<file path="src/rtl/branch_target_buffer.sv">
// Direct-mapped branch target buffer with 2-bit saturating direction counters.
// Define BTB_STATS_EN to add the saturating update/mispredict statistics counters.
module branch_target_buffer #(
    parameter int unsigned ENTRIES   = 16,
    parameter logic [1:0]  CTR_INIT  = 2'b01,
    parameter logic [1:0]  ALLOC_CTR = 2'b10
) (
    input  logic        CLK,
    input  logic        nRST,
    input  logic [31:0] pc,
    output logic        hit,
    output logic        predict_taken,
    output logic [31:0] predict_target,
    input  logic        upd_en,
    input  logic [31:0] upd_pc,
    input  logic        upd_taken,
    input  logic [31:0] upd_target,
    input  logic        inv
`ifdef BTB_STATS_EN
    ,
    output logic [31:0] stat_updates,
    output logic [31:0] stat_mispred
`endif
);

    localparam int unsigned IDX_W = $clog2(ENTRIES);
    localparam int unsigned TAG_W = 32 - IDX_W - 2;

    logic             valid_q  [ENTRIES];
    logic             valid_d  [ENTRIES];
    logic [TAG_W-1:0] tag_q    [ENTRIES];
    logic [TAG_W-1:0] tag_d    [ENTRIES];
    logic [31:0]      target_q [ENTRIES];
    logic [31:0]      target_d [ENTRIES];
    logic [1:0]       ctr_q    [ENTRIES];
    logic [1:0]       ctr_d    [ENTRIES];

    logic [IDX_W-1:0] rd_idx;
    logic [TAG_W-1:0] rd_tag;
    logic [IDX_W-1:0] up_idx;
    logic [TAG_W-1:0] up_tag;
    logic             up_hit;
    logic [1:0]       up_ctr;
    logic [31:0]      pc_plus4;
    logic             unused_pc_lo;

    assign rd_idx       = pc[IDX_W+1:2];
    assign rd_tag       = pc[31:IDX_W+2];
    assign up_idx       = upd_pc[IDX_W+1:2];
    assign up_tag       = upd_pc[31:IDX_W+2];
    assign unused_pc_lo = ^{pc[1:0], upd_pc[1:0]};

    // Zero-latency lookup straight off the registered entry state
    assign pc_plus4       = pc + 32'd4;
    assign hit            = valid_q[rd_idx] && (tag_q[rd_idx] == rd_tag);
    assign predict_taken  = hit && ctr_q[rd_idx][1];
    assign predict_target = predict_taken ? target_q[rd_idx] : pc_plus4;

    assign up_hit = valid_q[up_idx] && (tag_q[up_idx] == up_tag);
    assign up_ctr = ctr_q[up_idx];

    // Training: invalidate-all wins over a coincident update
    always_comb begin
        for (int unsigned i = 0; i < ENTRIES; i++) begin
            valid_d[i]  = valid_q[i];
            tag_d[i]    = tag_q[i];
            target_d[i] = target_q[i];
            ctr_d[i]    = ctr_q[i];
        end
        if (inv) begin
            for (int unsigned i = 0; i < ENTRIES; i++) begin
                valid_d[i] = 1'b0;
            end
        end else if (upd_en) begin
            if (up_hit) begin
                if (upd_taken) begin
                    ctr_d[up_idx]    = (up_ctr == 2'b11) ? 2'b11 : up_ctr + 2'd1;
                    target_d[up_idx] = upd_target;
                end else begin
                    ctr_d[up_idx] = (up_ctr == 2'b00) ? 2'b00 : up_ctr - 2'd1;
                end
            end else if (upd_taken) begin
                valid_d[up_idx]  = 1'b1;
                tag_d[up_idx]    = up_tag;
                target_d[up_idx] = upd_target;
                ctr_d[up_idx]    = ALLOC_CTR;
            end
        end
    end

    always_ff @(posedge CLK or negedge nRST) begin
        if (!nRST) begin
            for (int unsigned i = 0; i < ENTRIES; i++) begin
                valid_q[i]  <= 1'b0;
                tag_q[i]    <= '0;
                target_q[i] <= '0;
                ctr_q[i]    <= CTR_INIT;
            end
        end else begin
            for (int unsigned i = 0; i < ENTRIES; i++) begin
                valid_q[i]  <= valid_d[i];
                tag_q[i]    <= tag_d[i];
                target_q[i] <= target_d[i];
                ctr_q[i]    <= ctr_d[i];
            end
        end
    end

`ifdef BTB_STATS_EN
    logic        accept;
    logic        up_pred_taken;
    logic        up_mispred;
    logic [31:0] stat_upd_q;
    logic [31:0] stat_upd_d;
    logic [31:0] stat_mis_q;
    logic [31:0] stat_mis_d;

    // Misprediction judged against the state the fetch stage would have seen
    assign accept        = upd_en && !inv;
    assign up_pred_taken = up_hit && up_ctr[1];
    assign up_mispred    = (up_pred_taken != upd_taken) ||
                           (up_pred_taken && upd_taken && (target_q[up_idx] != upd_target));

    always_comb begin
        stat_upd_d = stat_upd_q;
        stat_mis_d = stat_mis_q;
        if (accept && (stat_upd_q != 32'hFFFF_FFFF)) begin
            stat_upd_d = stat_upd_q + 32'd1;
        end
        if (accept && up_mispred && (stat_mis_q != 32'hFFFF_FFFF)) begin
            stat_mis_d = stat_mis_q + 32'd1;
        end
    end

    always_ff @(posedge CLK or negedge nRST) begin
        if (!nRST) begin
            stat_upd_q <= '0;
            stat_mis_q <= '0;
        end else begin
            stat_upd_q <= stat_upd_d;
            stat_mis_q <= stat_mis_d;
        end
    end

    assign stat_updates = stat_upd_q;
    assign stat_mispred = stat_mis_q;
`endif

endmodule
</file>
<file path="config.mk">
export PLATFORM = ihp-sg13g2
export DESIGN_NAME = branch_target_buffer
export DESIGN_NICKNAME = d
export VERILOG_FILES = /design/src/rtl/branch_target_buffer.sv
export SDC_FILE = /design/constraint.sdc
export NUM_CORES = 2
export LEC_CHECK = 0
export ABC_AREA = 1
export BUFFER_PORTS_ARGS = -buffer_cell sg13g2_buf_2
export CORE_ASPECT_RATIO = 0.8
export CORE_MARGIN = 24
export CORE_UTILIZATION = 42
export CTS_CLUSTER_DIAMETER = 100
export DETAILED_ROUTE_END_ITERATION = 7
export SLEW_MARGIN = 10
export SYNTH_ARGS = -nofsm -noshare
export SYNTH_HDL_FRONTEND = slang
export SYNTH_SLANG_ARGS = --single-unit
</file>
<file path="constraint.sdc">
create_clock -name CLK -period 2.95 [get_ports CLK]
set_clock_uncertainty 0.15 [all_clocks]
set_input_delay 0.295 -clock CLK [delete_from_list [all_inputs] [get_ports CLK]]
set_output_delay 0.295 -clock CLK [all_outputs]
set_load 0.05 [all_outputs]
</file>
; Word-level counts from Yosys, hierarchy flattened
; Cells that the tools add are included.
[op_classes]
n_mux = 43
n_addsub = 3
order_cmp = 3
bitwise = 8
reduce_logical = 12
eq_ne = 4
[ops]
columns = cell, n
row1 = $bwmux W512, 1
row2 = $bwmux W416, 1
row3 = $mux W32, 7
row4 = $bmux W26 S4, 2
row5 = $mux W26, 5
row6 = $bmux W32 S4, 1
row7 = $demux W32 S4, 1
row8 = $demux W26 S4, 1
row9 = $bwmux W32, 2
row10 = $mux W16, 4
row11 = $eq A26 B26 Y1, 2
row12 = $add A32 B3 Y32 const B, 1
row13 = $or A16 B16 Y16, 2
row14 = $and A16 B16 Y16, 1
row15 = $bmux W2 S4, 2
row16 = $not A16 Y16, 1
row17 = $mux W2, 7
row18 = $ge A5 B5 Y1 const B, 2
row19 = $not A4 Y5, 2
row20 = $reduce_and A3 Y1, 3
row21 = $bmux W1 S4, 2
row22 = $demux W2 S4, 1
row23 = $reduce_bool A2 Y1, 3
row24 = $lt A5 B1 Y1 const B, 1
row25 = other kinds (10), 18
[totals]
word_cells = 137
in_bits = 101
out_inout_bits = 34
ff_bits = 976

; Logic depth before layout (Yosys ltp)
[logic_depth]
depth_word = 10
mapped_depth = 22
mapped_depth_nobuf = 16

; Worst setup path before layout
; No wires, ideal clock.
[synth_path]
kind = input-to-output
from = in pc[5]
to = out predict_target[30]
required_ns = 2.505
n_path_buf = 6
cell_stages = 18
setup_slack_ns = 0.143
t_arrival_ns = 2.362
cell_sequence = buf_8 nand2_2 buf_8 nor2_2 nand4_1 buf_4 nor3_2 nand4_1 buf_4 nor3_2 nand4_1 buf_4 nor3_2 nand4_1 buf_4 nor3_2 a21oi_1 o21ai_1
[synth_via]
elab_chain_len = 8
word_cells_on_any_way = 18
classes_between = add/sub: 1 / eq/ne: 1 / mux: 13 / bitwise: 1 / reduce/logical: 2
[synth_rtl]
columns = item, line_no
row1 = from (decl), 10  ; input logic [31:0] pc,
row2 = $not A4 Y5 (implied by the code), "55, 56, 57"
row3 = $bmux W26 S4, 55  ; assign hit = valid_q[rd_idx] && (tag_q[rd_idx] == rd_tag);
row4 = $mux W26 (implied by the code) (2 in series), 55
row5 = $eq A26 B26 Y1, 55
row6 = $logic_and A1 B1 Y1, 55
row7 = $logic_and A1 B1 Y1, 56  ; assign predict_taken = hit && ctr_q[rd_idx][1];
row8 = $mux W32 *, 57  ; assign predict_target = predict_taken ? target_q[rd_idx] : pc_plus4;
row9 = to (decl), 13  ; output logic [31:0] predict_target,
; Every way passes the cells marked *; elsewhere a longest branch is shown, timed or not. The select of a mux whose other input is x is not followed.

; Worst setup path after layout
[layout_path]
from = in pc[4]
to = out predict_target[27]
; Same word-level chain as after synthesis.

==> results.yml <==
finish:
  utilization: 0.520
  fillers: 11600
  drive_above_1_share: 0.116
  nets: 7039
  seqCellArea_sq_mm: 0.0478
  syn2layout_area_growth_pct: 22.5
  multi_input_area_sq_mm: 0.0359
synth:
  yosysWarningCount: 1
  avgSynthCellArea_sq_um: 15.4
  syn_inst: 5804
  ys_ff_latch: 976
  synth_top_area_frac: 0.534
  ys_seq_area_frac: 0.534
  synth_compound_area_frac: 0.210
  ys_types: 32
  syn_area_sq_mm: 0.0895
  synth-xor-area-share: 0.00341
  synth_top_area_cell: "dfrbpq_1"
  yosys-top-cells-area: "dfrbpq_1, o21ai_1, nand2_1"
  yosys_most_used_dff: "dfrbpq_1"
  synth_comb_area_leader: "compound AO/OA/AOI/OAI gates"
  synth-simple-area-share: 0.184
  ys_top_cells_by_count: "nand2_1, o21ai_1, dfrbpq_1, a22oi_1, buf_1"
  yosysMostFrequentCell: "nand2_1"
  synth_nets: 5905
  synth_mux_area_frac: 0.00142
place:
  dpl.hpwl_microns: 202000
  io_buffers: 132
  place.gp.congestion: 0.547
  dp_slack_ns: -0.524
worst_setup_path:
  critPathKind: "input port to output port"
  setup.worst_path.end_class: "output port"
  r2r_cells: 16
  crit_start: "pc[4]"
  crit_fanout: 2
  critPathLaunchType: "input port"
  critical_path.max_stage_delay_ns: 0.21
  crit_path_end: "predict_target[27]"
  worstPathRequired_ns: 2.51
  reg2reg_slack_ns: 0.50
  crit_cells: 21
  cp.arrival_ns: 2.81
  timing.critical_path.mode_cell: "nand4_1"
  cpLargestDelayFamily: "simple AND/OR/NAND/NOR gates"
  critPathSlowestCell: "nand3b_1"
  rr_startpoint: "tag_q[409]"
  critPathBufInv: 8
  reg2reg_to: "tag_q[182]"
  worstPathCellList: "buf_16 -> nand2_2 -> nor2_2 -> nand4_1 -> buf_4 -> nor3_2 -> buf_8 -> nand4_1 -> buf_1 -> nor3_2 -> nand4_1 -> buf_2 -> nor3_2 -> nand4_1 -> buf_2 -> inv_4 -> nand3_1 -> nand2_1 -> nand3b_1 -> o21ai_1 -> buf_8"
flow_run:
  cap_viol_max_count: 0
sta:
  fmax_mhz: 307
  drv_slew: 0
  fanout_violations: 2
  rsz0062_at_grt: "yes"
  fin_ws_ns: -0.310
  slew_headroom: 0.775
  finalSetupViolCount: 32
  fin_crit_ns: 3.26
  finalCritPeriodShare: 1.10
  hold_viol_final: 0
  whs_ns: 0.0489
  worst_slew_pin_slew_ns: 0.565
global_routing:
  grt_pass1_wl_microns: 377000
  gr-total-overflow: 0
  grt_pass1_vias: 47600
  antenna_found_initial: 3
  grt_max_degree: 17
  grt_usage: 0.125
drt:
  drt_iter0_drc: 3928
  firstDrtPassIters: 5
  via_per_inst: 7.10
  wl_per_cell_microns: 37.8
  vias: 49300
  ant_nets: 0
  drt_wl_total_microns: 262000
  drc_errors: 0
floorplanning:
  fp.dieArea_sq_mm: 0.260
  n_tap_cell: 0
  die_w_microns: 564
  num_rows: 108
  ios: 135
  fp.coreArea_sq_mm: 0.211
  initial_core_util: 0.425
  die_height_microns: 461
cts:
  cts.root.buffer_cell: "buf_16"
  clock_sinks: 976
  clock_latency_ns: 0.41
  cts_tree: "done"
  clk_transition_reported_paths_ns: 0.03
  cts_made_buffers: 172
  htreeDepth: 5
  cts.path.max_buffers: 4
power:
  p_comb_frac: 0.092
  fin_total_pwr_uw: 37600
  power_leakage_uw: 7.12
  ir_drop_mv: 10.4
  p_clk_frac: 0.349
  pwr-share-seq: 0.559
  netSwitchingFraction: 0.192
  p_sw_uw: 7210
  internal-power_uw: 30400
  power_density_mw_per_mm2: 343
outcome:
  violations: "max-fanout violations, negative setup slack"
  outcome: "finished with violations"
worst_hold_path:
  hp-class: "input port to flip-flop"
per-layer routing:
layer / share of wire / vias to the layer above / GRT usage / wire, microns
Metal2: 0.44 / 23700 / 0.275 / 115000
Metal3: 0.49 / 2459 / 0.224 / 129000
Metal1: - / 23000 / - / -
Metal5: 0.0039 / - / 0.000413 / 1030
Metal4: 0.068 / 108 / 0.00513 / 17800
layout make-up:
cell class	instances	area share
Antenna cell	2	0.0000993
Timing Repair Buffer	1503	0.150
Sequential cell	976	0.436
Clock inverter	1	0.0000662
Multi-Input combinational cell	4040	0.327
Inverter	245	0.0125
Clock buffer	178	0.0737
per-stage QoR:
step                      cell area, sq um  instances  TNS (ns)
after floorplan                      89500       5804         0
after global placement               99400       6656    -15.24
after detailed placement             99400       6656    -15.68
after CTS                           109000       6945     -2.11
after global routing                110000       6944     -9.89
final                               110000       6945     -4.73
logic make-up (layout without fill, tap and decap cells):
| logic type | Yosys count | count (layout) |
|---|---|---|
| xor gates and xnor gates | 21 | 21 |
| muxes | 7 | 7 |
| other | 0 | 2 |
| and+or+nand+nor | 2082 | 2082 |
| AOI/OAI and AO/OA | 1930 | 1930 |
| buffers and inverters | 788 | 1927 |
| DFF | 976 | 976 |
timing repair:
item / CTS / global route
endpoints found under the hold margin: 100 / 0
setup endpoints to repair: 34 / 34
resized for setup: 115 / 56
setup buffers: 76 / 17
hold buffers: 39 / 0
gates cloned: 0 / 0
pin swaps: 20 / 22
power groups by stage:
stage	Sequential [uW]	Clock, uW	Combinational, uW
after floorplan	20800	0	1980
after global placement	21100	0	3160
after detailed placement	21100	0	3250
after CTS	21000	13100	3350
after global routing	21100	13600	3770
final	21000	13100	3460
worst min-delay path by stage:
stage	startpoint	end	slack, ns	cells past startpoint
2_1_floorplan	target_q[322]	target_q[322]	0.12	2
3_5_place_dp	target_q[377]	target_q[377]	0.13	2
5_1_grt	upd_pc[7]	tag_q[79]	0.01	3
4_1_cts	upd_pc[7]	tag_q[79]	0.001	3
3_3_place_gp	target_q[347]	target_q[347]	0.13	2
6_report	upd_pc[24]	tag_q[70]	0.05	3
worst reg2reg max path, delay by kind of cell, from the launching register on:
| family | cells | stage delay, ns |
|---|---|---|
| compound gates | 3 | 0.32 |
| buf+inv | 3 | 0.38 |
| flops | 1 | 0.22 |
| simple gates | 10 | 1.24 |
cell usage in the layout, fill, tap and decap left out, types with 3 or more instances in the layout:
cell	Yosys	routed
a21o_1	17	17
buf_16	1	199
buf_8	4	198
mux2_1	7	7
dlygate4sd3_1	0	39
nor2_1	214	208
or4_1	3	3
nor3_1	16	14
a221oi_1	105	105
buf_2	172	261
inv_1	243	237
nor4_2	0	5
nand3_1	252	252
and2_1	28	27
nor2b_1	17	17
buf_1	329	892
nand4_1	39	39
nand2_2	5	18
buf_4	37	92
nor3_2	4	6
nor4_1	26	21
nand2b_1	230	230
nor2_2	2	8
a21oi_1	290	285
nand3b_1	7	7
xnor2_1	18	18
a21oi_2	0	5
dfrbpq_1	976	976
a22oi_1	362	362
xor2_1	3	3
nand2_1	1234	1221
inv_2	2	6
o21ai_1	1156	1156
flip-flops by register name (all words and copies together) (netlist names):
register / count
target_q: 512
tag_q: 416
ctr_q: 32
valid_q: 16
Note: power is estimated with default switching activity, not from simulation.
